### src/rtl/opt1_acc_drain_if.sv
// Handshake bundle between a PE carry-save drain and its consumer.
// Widths must match the opt1_acc_drain instance it connects to.
interface opt1_acc_drain_if #(
  parameter int ACC_WIDTH = 32,
  parameter int OUT_WIDTH = 16
);
  logic [ACC_WIDTH-1:0] acc_sum_in;
  logic [ACC_WIDTH-1:0] acc_carry_in;
  logic                 in_valid;
  logic                 in_ready;
  logic [OUT_WIDTH-1:0] out_data;
  logic                 out_sat;
  logic                 out_valid;
  logic                 out_ready;

  modport master (
    output acc_sum_in, acc_carry_in, in_valid, out_ready,
    input  in_ready, out_data, out_sat, out_valid
  );

  modport slave (
    input  acc_sum_in, acc_carry_in, in_valid, out_ready,
    output in_ready, out_data, out_sat, out_valid
  );
endinterface

### src/rtl/opt1_acc_drain.sv
// Resolves a carry-save accumulator pair, shifts and narrows it (OPT1_ACC_SAT_EN clamps).
// Latency 3 cycles, one pair per cycle; stalls propagate back stage by stage to in_ready.
module opt1_acc_drain #(
  parameter int ACC_WIDTH = 32,
  parameter int OUT_WIDTH = 16,
  parameter int SHIFT     = 0
) (
  input  logic              clk,
  input  logic              rst,
  opt1_acc_drain_if.slave   bus
);
  localparam int H = ACC_WIDTH / 2;

  logic                 s1_vld, s2_vld, s3_vld;
  logic                 s1_ld, s2_ld, s3_ld;
  logic [H-1:0]         s1_lo, s1_sum_hi, s1_carry_hi;
  logic                 s1_co;
  logic [ACC_WIDTH-1:0] s2_r;
  logic [OUT_WIDTH-1:0] s3_dat, nxt_dat;
  logic [H:0]           lo_full;

  // Each stage may load when the one after it is empty or emptying this cycle.
  assign s3_ld        = !s3_vld || bus.out_ready;
  assign s2_ld        = !s2_vld || s3_ld;
  assign s1_ld        = !s1_vld || s2_ld;
  assign bus.in_ready = s1_ld;

  assign lo_full = {1'b0, bus.acc_sum_in[H-1:0]} + {1'b0, bus.acc_carry_in[H-1:0]};

  assign bus.out_valid = s3_vld;
  assign bus.out_data  = s3_dat;

`ifdef OPT1_ACC_SAT_EN
  logic signed [ACC_WIDTH-1:0]   v;
  logic [ACC_WIDTH-OUT_WIDTH:0]  v_top;
  logic                          ovf;
  logic                          s3_sat;

  assign v     = $signed(s2_r) >>> SHIFT;
  // Fits in OUT_WIDTH only if every bit from the output sign bit upward agrees.
  assign v_top = v[ACC_WIDTH-1:OUT_WIDTH-1];
  assign ovf   = !((&v_top) || !(|v_top));

  always_comb begin
    nxt_dat = v[OUT_WIDTH-1:0];
    if (ovf) begin
      nxt_dat = v[ACC_WIDTH-1] ? {1'b1, {(OUT_WIDTH-1){1'b0}}}
                               : {1'b0, {(OUT_WIDTH-1){1'b1}}};
    end
  end

  always_ff @(posedge clk or posedge rst) begin
    if (rst) begin
      s3_sat <= 1'b0;
    end else if (s3_ld && s2_vld) begin
      s3_sat <= ovf;
    end
  end

  assign bus.out_sat = s3_sat;
`else
  assign nxt_dat     = OUT_WIDTH'($signed(s2_r) >>> SHIFT);
  assign bus.out_sat = 1'b0;
`endif

  always_ff @(posedge clk or posedge rst) begin
    if (rst) begin
      s1_vld      <= 1'b0;
      s2_vld      <= 1'b0;
      s3_vld      <= 1'b0;
      s1_lo       <= '0;
      s1_co       <= 1'b0;
      s1_sum_hi   <= '0;
      s1_carry_hi <= '0;
      s2_r        <= '0;
      s3_dat      <= '0;
    end else begin
      if (s1_ld) begin
        s1_vld <= bus.in_valid;
        if (bus.in_valid) begin
          s1_lo       <= lo_full[H-1:0];
          s1_co       <= lo_full[H];
          s1_sum_hi   <= bus.acc_sum_in[ACC_WIDTH-1:H];
          s1_carry_hi <= bus.acc_carry_in[ACC_WIDTH-1:H];
        end
      end
      if (s2_ld) begin
        s2_vld <= s1_vld;
        if (s1_vld) begin
          s2_r <= {s1_sum_hi + s1_carry_hi + {{(H-1){1'b0}}, s1_co}, s1_lo};
        end
      end
      if (s3_ld) begin
        s3_vld <= s2_vld;
        if (s2_vld) begin
          s3_dat <= nxt_dat;
        end
      end
    end
  end
endmodule

### src/flat_wrapper.sv
// flat-port wrapper written by rule: the top's interface ports become plain ports
module opt1_acc_drain_flat 
#(
  parameter int ACC_WIDTH = 32,
  parameter int OUT_WIDTH = 16,
  parameter int SHIFT     = 0
)
  (clk, rst, bus_acc_sum_in, bus_acc_carry_in, bus_in_valid, bus_out_ready, bus_in_ready, bus_out_data, bus_out_sat, bus_out_valid);
  opt1_acc_drain_if #(.ACC_WIDTH(ACC_WIDTH), .OUT_WIDTH(OUT_WIDTH)) bus_i ();
  input  logic clk;
  input  logic rst;
  input wire logic [$bits(bus_i.acc_sum_in)-1:0] bus_acc_sum_in;
  input wire logic [$bits(bus_i.acc_carry_in)-1:0] bus_acc_carry_in;
  input wire logic [$bits(bus_i.in_valid)-1:0] bus_in_valid;
  input wire logic [$bits(bus_i.out_ready)-1:0] bus_out_ready;
  output wire logic [$bits(bus_i.in_ready)-1:0] bus_in_ready;
  output wire logic [$bits(bus_i.out_data)-1:0] bus_out_data;
  output wire logic [$bits(bus_i.out_sat)-1:0] bus_out_sat;
  output wire logic [$bits(bus_i.out_valid)-1:0] bus_out_valid;
  assign bus_i.acc_sum_in = bus_acc_sum_in;
  assign bus_i.acc_carry_in = bus_acc_carry_in;
  assign bus_i.in_valid = bus_in_valid;
  assign bus_i.out_ready = bus_out_ready;
  assign bus_in_ready = bus_i.in_ready;
  assign bus_out_data = bus_i.out_data;
  assign bus_out_sat = bus_i.out_sat;
  assign bus_out_valid = bus_i.out_valid;
  opt1_acc_drain #(.ACC_WIDTH(ACC_WIDTH), .OUT_WIDTH(OUT_WIDTH), .SHIFT(SHIFT)) u_core (.clk(clk), .rst(rst), .bus(bus_i));
endmodule
### config.mk
export PLATFORM = asap7
export DESIGN_NAME = opt1_acc_drain_flat
export DESIGN_NICKNAME = d
export VERILOG_FILES = /design/src/rtl/opt1_acc_drain_if.sv /design/src/rtl/opt1_acc_drain.sv /design/src/flat_wrapper.sv
export SDC_FILE = /design/constraint.sdc
export NUM_CORES = 1
export LEC_CHECK = 0
export BUFFER_PORTS_ARGS = -buffer_cell BUFx2_ASAP7_75t_R
export CORE_MARGIN = 1.2
export CORE_UTILIZATION = 30
export CORNER = BC
export CTS_BUF_LIST = BUFx8_ASAP7_75t_R
export CTS_CLUSTER_SIZE = 40
export DETAILED_ROUTE_END_ITERATION = 16
export PLACE_DENSITY = 0.56
export SYNTH_ARGS = -nofsm -noshare
export SYNTH_HDL_FRONTEND = slang
export SYNTH_SLANG_ARGS = --single-unit
### constraint.sdc
# times in ps, capacitances in fF
create_clock -name clk -period 270 [get_ports clk]
set_input_delay 54 -clock clk [delete_from_list [all_inputs] [get_ports clk]]
set_output_delay 54 -clock clk [all_outputs]
set_load 0.5 [all_outputs]
==> results of run 1 <==
==> worst paths after layout <==
path	from	to	slack, ps	cells past startpoint
max	u_core.bus.out_valid	u_core.s1_lo[8]	56	6
min	bus_out_ready	u_core.bus.out_valid	25	2
max reg2reg	u_core.bus.out_valid	u_core.s1_lo[8]	56	6
min reg2reg	u_core.s2_vld	u_core.bus.out_valid	39	1
max in group asynchronous	rst	u_core.s2_r[3]	192	3
min in group asynchronous	rst	u_core.bus.out_data[13]	43	3
==> placed cells by master, fill, tap and decap left out, types with 2 or more instances in the layout <==
master and count:
AND2x2 33, AND3x1 9, AND4x1 4, AO21x1 15, AO221x1 3, AO22x1 2
AO31x2 3, AOI21x1 18, BUFx2 53, BUFx8 6, DFFASRHQNx1 51, INVx1 24
MAJx2 8, NAND2x1 27, NOR2x1 9, NOR3x1 3, OA211x2 6, OA21x2 30
OAI21x1 2, OR2x2 8, OR3x1 3, OR4x1 3, TIEHIx1 51, XNOR2x2 5
XOR2x2 18
==> power breakdown <==
group	internal, mW	switching (mW)
sequential	0.375	0.0484
combinational	0.178	0.146
clock	0.106	0.0954
total	0.659	0.289
==> kinds of logic (layout without fill, tap and decap cells) <==
family          after synthesis  in the layout  synth area share
flops                        51             51            0.4253
fa+ha+maj                     9              9           0.02758
other cells                   2             52          0.001924
simple gates                101            101            0.2033
buf+inv                      33             87           0.03784
xor+xnor                     24             24           0.08499
compound gates               85             85            0.2191
==> worst register-to-register path: stages, from the launching register on <==
cell and delay, ps:
DFFASRHQNx1 53, NOR3x1 30, NAND2x2 21, NAND2x1 27
BUFx6f 27, OR4x1 28, OA211x2 25
==> final cells by class <==
cell class / count / share of cell area
inverter: 24 / 0.01911
clock inverter: 2 / 0.003186
tie: 52 / 0.04141
tap: 90 / 0.04778
multi-input combinational: 219 / 0.4428
clock buffer: 6 / 0.01911
sequential: 51 / 0.3520
timing repair buffer: 55 / 0.07460
==> state kept, by name (all words and copies together), names as in the netlist <==
signal	count
u_core.s1_lo	16
u_core.s2_vld	1
u_core.s2_r	16
u_core.bus.out_data	16
u_core.s1_vld	1
u_core.bus.out_valid	1
==> metal layers <==
metal	part of all wire	track usage	vias up
M4	0.082	0.01798	23
M7	0	0	-
M3	0.44	0.07944	109
M6	0	0	0
M5	0.039	0.01510	0
M1	-	-	1180
M2	0.44	0.1048	1541
==> flow_summary.yaml, run 1 <==
status:
  status: "complete, no violations"
clock_tree:
  clock_latency_ps: 38
  cts.sinks: 51
  postCtsSetupBuffers: 0
  root_buffer: "BUFx8"
  cts-resized-gates: 0
  path_clk_slew_ps: 14
  cts-htree-levels: 2
  cts_hold_buf: 0
  cts_buffer_depth: 2
  numCtsBuffers: 5
  tritoncts: "built"
cells_and_area:
  ff_latch_area_sq_um: 19.33
  drive_gt1_frac: 0.4352
  diodes: 0
  stdcell_area_sq_um: 54.92
  final_cell_count_no_fill: 499
  syn_to_final_growth_pct: 20.82
  fill_cells: 754
  fin_nets: 477
  final_util: 0.3688
  multiInputGateArea_sq_um: 24.32
worst_setup_path:
  crit_slowest_cell: "DFFASRHQNx1"
  cpPeakStageDelay_ps: 53
  cp_num_buf_inv: 1
  endpoint_kind: "register"
  critPathLaunchType: "register"
  crit_family: "simple AND/OR/NAND/NOR gates"
  cp_max_fo: 18
  worst-endpoint-required_ps: 305
  crit_arrival_ps: 249
  cp_cell_sequence: "NOR3x1 -> NAND2x2 -> NAND2x1 -> BUFx6f -> OR4x1 -> OA211x2"
  timing.setup.critical_path_class: "register to register"
place:
  dp_cells: 491
  gp_congestion: 0.5107
  pre_cts_slack_ps: 23.97
  postPlaceCellArea_sq_um: 53.70
  io_buffer_count: 53
  dp.final_hpwl_um: 613.3
global_routing:
  grt_pass1_vias: 2722
  grt_max_degree: 52
  grt_first_pass_wirelength_um: 1263
  grt_overflow: 0
  grt.total_usage: 0.04413
sta:
  clock.fmax_mhz: 4666
  max_slew_margin: 0.6003
  period_needed_ps: 214.3
  setup_viol: 0
  rsz0062_at_grt: "no"
  drv_slew: 0
  tightest_slew_ps: 127.9
  finalHoldViolCount: 0
  setup_tns_ps: 0
  whs_ps: 24.70
  fin_crit_sh: 0.7937
  skew_ps: 3.015
  layout_setup_ws_ps: 55.70
routing:
  routedWlPerCell_um: 1.491
  vias_per_cell: 5.717
  drc_errors: 0
  drt-initial-drc-count: 37
  antenna_left: 0
  vias: 2853
  wl_m2_um: 327
  wl_m4_um: 61
  wl_m3_um: 327
  drtPass1Iterations: 2
  wirelength_um: 744
synthesis:
  yosysSeqAreaShare: 0.4253
  syn_area_sq_um: 45.46
  synth_top_area_cell: "DFFASRHQNx1"
  synthFlopType: "DFFASRHQNx1"
  synth_common_cells: "51 x DFFASRHQNx1, 33 x AND2x2, 30 x OA21x2, 27 x NAND2x1, 24 x INVx1"
  synthCells: 305
  synth_cell_types: 36
  ys_seq_elements: 51
  async_flop_share: 1.000
  synth_area_leaders: "DFFASRHQNx1 43%, OA21x2 6.7%, AND2x2 6.4%, XOR2x2 6.4%, NAND2x1 5.2%"
  syn_area_per_cell_sq_um: 0.1490
  synth_warnings: 1
  yosysMostFrequentCell: "DFFASRHQNx1"
  synth_top_area_frac: 0.4253
floorplan:
  core.rowCount: 45
  die_w_um: 14.71
  io_pins: 87
  core-area_sq_um: 148.9
  dieArea_sq_um: 216.4
  initial_utilization: 0.3052
  fp.dieH_um: 14.71
pwr:
  p_per_area_mw_per_mm2: 17260
  ir_drop_v: 0.003844
  leakage_nw: 29.45
  power.total_mw: 0.9481
job:
  drv_cap: 0
min_path:
  min_path_type: "input pin to register"
No activity file was read; power rests on OpenSTA's default activity.
==> run 2, diff against run 1 <==
- clock period: 270 -> 200 ps (I/O delays scaled with it)
==> run 2 against run 1 <==
Compared with the run above:
- flip-flop and latch count did not move
- clock skew fell by 1.2 ps
- via count grew 1.3%
- register-to-register slack lost 38 ps
- count of clock-buffer cells in the layout is the same
- worst setup slack lost 48 ps
- combinational power up 43%
- clock power grew 31%
- cell area up 4.7%
- first-iteration DRC count grew 49%
- critical path type is now register to output pin
- critical endpoint is now bus_in_ready
- largest cell class unchanged
- highest routed layer unchanged
==> flow_summary.yaml, run 2 (same netlist as run 1, synthesis figures left out) <==
worst_setup_path:
  endpoint_kind: "output pin"
  worstReg2RegStart: "u_core.s2_vld"
  crit_family: "flip-flops"
  cp_cell_sequence: "NOR3x1 -> NAND2x2 -> BUFx3 -> BUFx2"
  cp-startpoint: "u_core.s2_vld"
  timing.setup.critical_path_class: "register to output pin"
  critPathLaunchType: "register"
  worst-endpoint-required_ps: 160
  crit_arrival_ps: 152
  r2r_slack_ps: 18
  crit_slowest_cell: "DFFASRHQNx1"
  cp_max_fo: 5
  cp_num_buf_inv: 2
  cpPeakStageDelay_ps: 51
cells_and_area:
  final_util: 0.3861
  multiInputGateArea_sq_um: 24.38
  diodes: 0
  final_cell_mix: "53 x BUFx2, 51 x DFFASRHQNx1, 51 x TIEHIx1"
  fill_cells: 782
  fin_nets: 503
  drive_gt1_frac: 0.4690
  layout_commonest_cell: "BUFx2"
  ff_latch_area_sq_um: 19.33
  syn_to_final_growth_pct: 26.49
  final_cell_count_no_fill: 525
floorplan:
  dieArea_sq_um: 216.4
  io_pins: 87
  fp.dieH_um: 14.71
  initial_utilization: 0.3052
  die_w_um: 14.71
  core-area_sq_um: 148.9
  core.rowCount: 45
clock_tree:
  cts-resized-gates: 0
  cts.sinks: 51
  cts_hold_buf: 0
  cts-htree-levels: 2
  path_clk_slew_ps: 13
  numCtsBuffers: 5
  root_buffer: "BUFx8"
  clock_latency_ps: 37
  postCtsSetupBuffers: 0
  cts_buffer_depth: 2
  tritoncts: "built"
sta:
  period_needed_ps: 192.2
  drv_slew: 0
  setup_viol: 0
  finalHoldViolCount: 0
  clock.fmax_mhz: 5204
  skew_ps: 1.859
  fin_crit_sh: 0.9608
  max_slew_margin: 0.6316
  tightest_slew_ps: 117.9
  rsz0062_at_grt: "no"
  layout_setup_ws_ps: 7.837
routing:
  drtPass1Iterations: 3
  drt-initial-drc-count: 55
  wirelength_um: 742
  vias_per_cell: 5.503
  antenna_left: 0
  vias: 2889
  routedWlPerCell_um: 1.413
  drc_errors: 0
place:
  pre_cts_slack_ps: -19.84
  dp_cells: 517
  io_buffer_count: 53
  gp_congestion: 0.5130
  dp.final_hpwl_um: 623.1
pwr:
  leakage_nw: 31.62
  ir_drop_v: 0.005561
  power.total_mw: 1.297
  p_per_area_mw_per_mm2: 22560
min_path:
  min_path_type: "input pin to register"
  min_from: "bus_out_ready"
global_routing:
  grt_max_degree: 52
  grt.total_usage: 0.04455
  grt_pass1_vias: 2859
  grt_first_pass_wirelength_um: 1267
  grt_overflow: 0
job:
  drv_cap: 0
status:
  status: "complete, no violations"
run 2: changes by cell type in the layout (fill, tap and decap cells not counted), sizes merged:
cell / previous run / this run
BUF: 61 / 87
run 2: path summary, 6_finish.rpt:
path,end,cells after the start
min in group asynchronous,u_core.bus.out_data[13],3
min,u_core.bus.out_valid,2
min reg2reg,u_core.s1_lo[3],1
max in group asynchronous,u_core.s2_r[2],3
max reg2reg,u_core.s1_lo[15],6
max,bus_in_ready,4
run 2: layout make-up:
| type | instances | area share |
|---|---|---|
| multi-input combinational | 219 | 0.4239 |
| sequential | 51 | 0.3362 |
| timing repair buffer | 81 | 0.1159 |
| tap | 90 | 0.04564 |
| tie | 52 | 0.03955 |
| clock buffer | 6 | 0.01826 |
| inverter | 24 | 0.01826 |
| clock inverter | 2 | 0.002282 |
run 2: where the power goes:
part / leakage [nW] / internal, mW / switching, mW
Clock: 0.995 / 0.140 / 0.123
Sequential: 6.28 / 0.507 / 0.0648
Combinational: 24.4 / 0.262 / 0.201
run 2: stage by stage:
stage	hold slack, ps	instance area, sq um	TNS, ps
5_1_grt	10.95	57.50	0
2_1_floorplan	35.66	47.71	-5.286
3_3_place_gp	39.23	56.32	-92.38
4_1_cts	10.82	57.50	0
6_report	11.48	57.50	0
3_5_place_dp	39.61	56.32	-99.58
run 2: routing by layer:
layer	vias up	GRT usage	wire length [um]
M1	1232	-	-
M2	1547	0.1007	325
M3	86	0.08371	334
M4	24	0.01483	52
M5	0	0.01975	30
M6	0	0	0
M7	-	0	0
==> run 3, diff against run 2 <==
- CORE_UTILIZATION: 30 -> 55
- PLACE_DENSITY: 0.56 -> 0.87
==> run 3 against run 2 <==
Compared with the run above:
- via count is 4.7% higher
- register-to-register slack hardly changed
- first-iteration DRC count is 40% higher
- clock skew is 0.21 ps higher
- utilization is 32 points higher
- final cell count is 5.1% lower
- highest routed layer unchanged
- combinational power hardly changed
- critical endpoint unchanged
- largest power group unchanged
==> flow_summary.yaml, run 3 (same netlist as run 1, synthesis figures left out) <==
status:
  status: "complete, no violations"
pwr:
  ir_drop_v: 0.007592
  leakage_nw: 31.35
  power.total_mw: 1.322
  p_per_area_mw_per_mm2: 23400
clock_tree:
  tritoncts: "built"
  postCtsSetupBuffers: 0
  cts.sinks: 51
  clock_latency_ps: 37
  cts-htree-levels: 2
  numCtsBuffers: 5
  cts_hold_buf: 0
  path_clk_slew_ps: 14
  root_buffer: "BUFx8"
  cts-resized-gates: 0
  cts_buffer_depth: 2
worst_setup_path:
  cpPeakStageDelay_ps: 51
  crit_arrival_ps: 152
  crit_slowest_cell: "DFFASRHQNx1"
  critPathLaunchType: "register"
  worst-endpoint-required_ps: 160
  endpoint_kind: "output pin"
  cp_cell_sequence: "NOR3x1 -> NAND2x2 -> BUFx3 -> BUFx2"
  timing.setup.critical_path_class: "register to output pin"
  cp_max_fo: 5
global_routing:
  grt.total_usage: 0.07245
  grt_pass1_vias: 2949
  grt_first_pass_wirelength_um: 1298
  grt_max_degree: 52
  grt_overflow: 0
cells_and_area:
  multiInputGateArea_sq_um: 24.38
  ff_latch_area_sq_um: 19.33
  fin_nets: 500
  diodes: 0
  final_util: 0.7031
  syn_to_final_growth_pct: 24.28
  fill_cells: 429
  final_cell_mix: "53 x BUFx2, 51 x DFFASRHQNx1, 51 x TIEHIx1"
  drive_gt1_frac: 0.4653
  final_cell_count_no_fill: 498
  layout_commonest_cell: "BUFx2"
sta:
  setup_tns_ps: 0
  finalHoldViolCount: 0
  period_needed_ps: 191.6
  skew_ps: 2.064
  rsz0062_at_grt: "no"
  fin_crit_sh: 0.9579
  setup_viol: 0
  drv_slew: 0
  layout_setup_ws_ps: 8.424
  clock.fmax_mhz: 5220
  max_slew_margin: 0.6405
  tightest_slew_ps: 115.0
place:
  dp.final_hpwl_um: 628
  gp_congestion: 0.5338
  dp_cells: 490
  pre_cts_slack_ps: -25.00
  io_buffer_count: 53
floorplan:
  die_w_um: 11.49
  dieArea_sq_um: 132.0
  core-area_sq_um: 80.35
  initial_utilization: 0.5658
  io_pins: 87
  fp.dieH_um: 11.49
  core.rowCount: 33
min_path:
  min_path_type: "input pin to register"
routing:
  wirelength_um: 749
  wl_m3_um: 400
  routedWlPerCell_um: 1.504
  wl_m2_um: 259
  drc_errors: 0
  vias_per_cell: 6.072
  wl_m4_um: 65
  drtPass1Iterations: 4
  vias: 3024
  drt-initial-drc-count: 77
  antenna_left: 0
job:
  drv_cap: 0
[run 3: per-layer routing]
layer / GRT usage / part of all wire / vias to the layer above
M1: - / - / 1227
M2: 0.1448 / 0.35 / 1653
M3: 0.1571 / 0.53 / 122
M4: 0.02663 / 0.087 / 22
M5: 0.02409 / 0.032 / 0
M6: 0 / 0 / 0
M7: 0 / 0 / -
[run 3: worst paths after layout]
path                                from                 endpoint  slack (ps)  cells past startpoint
setup / recovery           u_core.s2_vld             bus_in_ready           8                      4
setup reg to reg           u_core.s2_vld         u_core.s1_lo[15]          17                      6
max in group asynchronous            rst  u_core.bus.out_data[11]         139                      3
hold reg to reg            u_core.s2_vld     u_core.bus.out_valid          39                      1
hold / removal             bus_out_ready     u_core.bus.out_valid          11                      2
min in group asynchronous            rst  u_core.bus.out_data[13]          31                      3
[run 3: cell type report]
type / count / area share
Tap cell: 66 / 0.03406
Inverter: 24 / 0.01858
Tie cell: 52 / 0.04026
Sequential cell: 51 / 0.3422
Clock buffer: 7 / 0.02168
Multi-Input combinational cell: 219 / 0.4315
Clock inverter: 1 / 0.001548
Timing Repair Buffer: 78 / 0.1102
[run 3: worst max-delay path: cells and delay by family, from the launching register on]
family / cells / cell delay, ps
DFF: 1 / 51
and+or+nand+nor: 2 / 33
buffers and inverters: 2 / 30
[run 3: power breakdown]
group	internal [mW]	switching (mW)	total [mW]
clock	0.161	0.123	0.285
sequential	0.507	0.0681	0.575
combinational	0.258	0.204	0.462
[run 3: stage by stage]
stage	cell area [sq um]	hold WS, ps
after global routing	56.50	10.30
after floorplan	47.71	35.66
after CTS	56.50	11.38
after global placement	55.19	39.22
final	56.50	11.04
after detailed placement	55.19	39.19
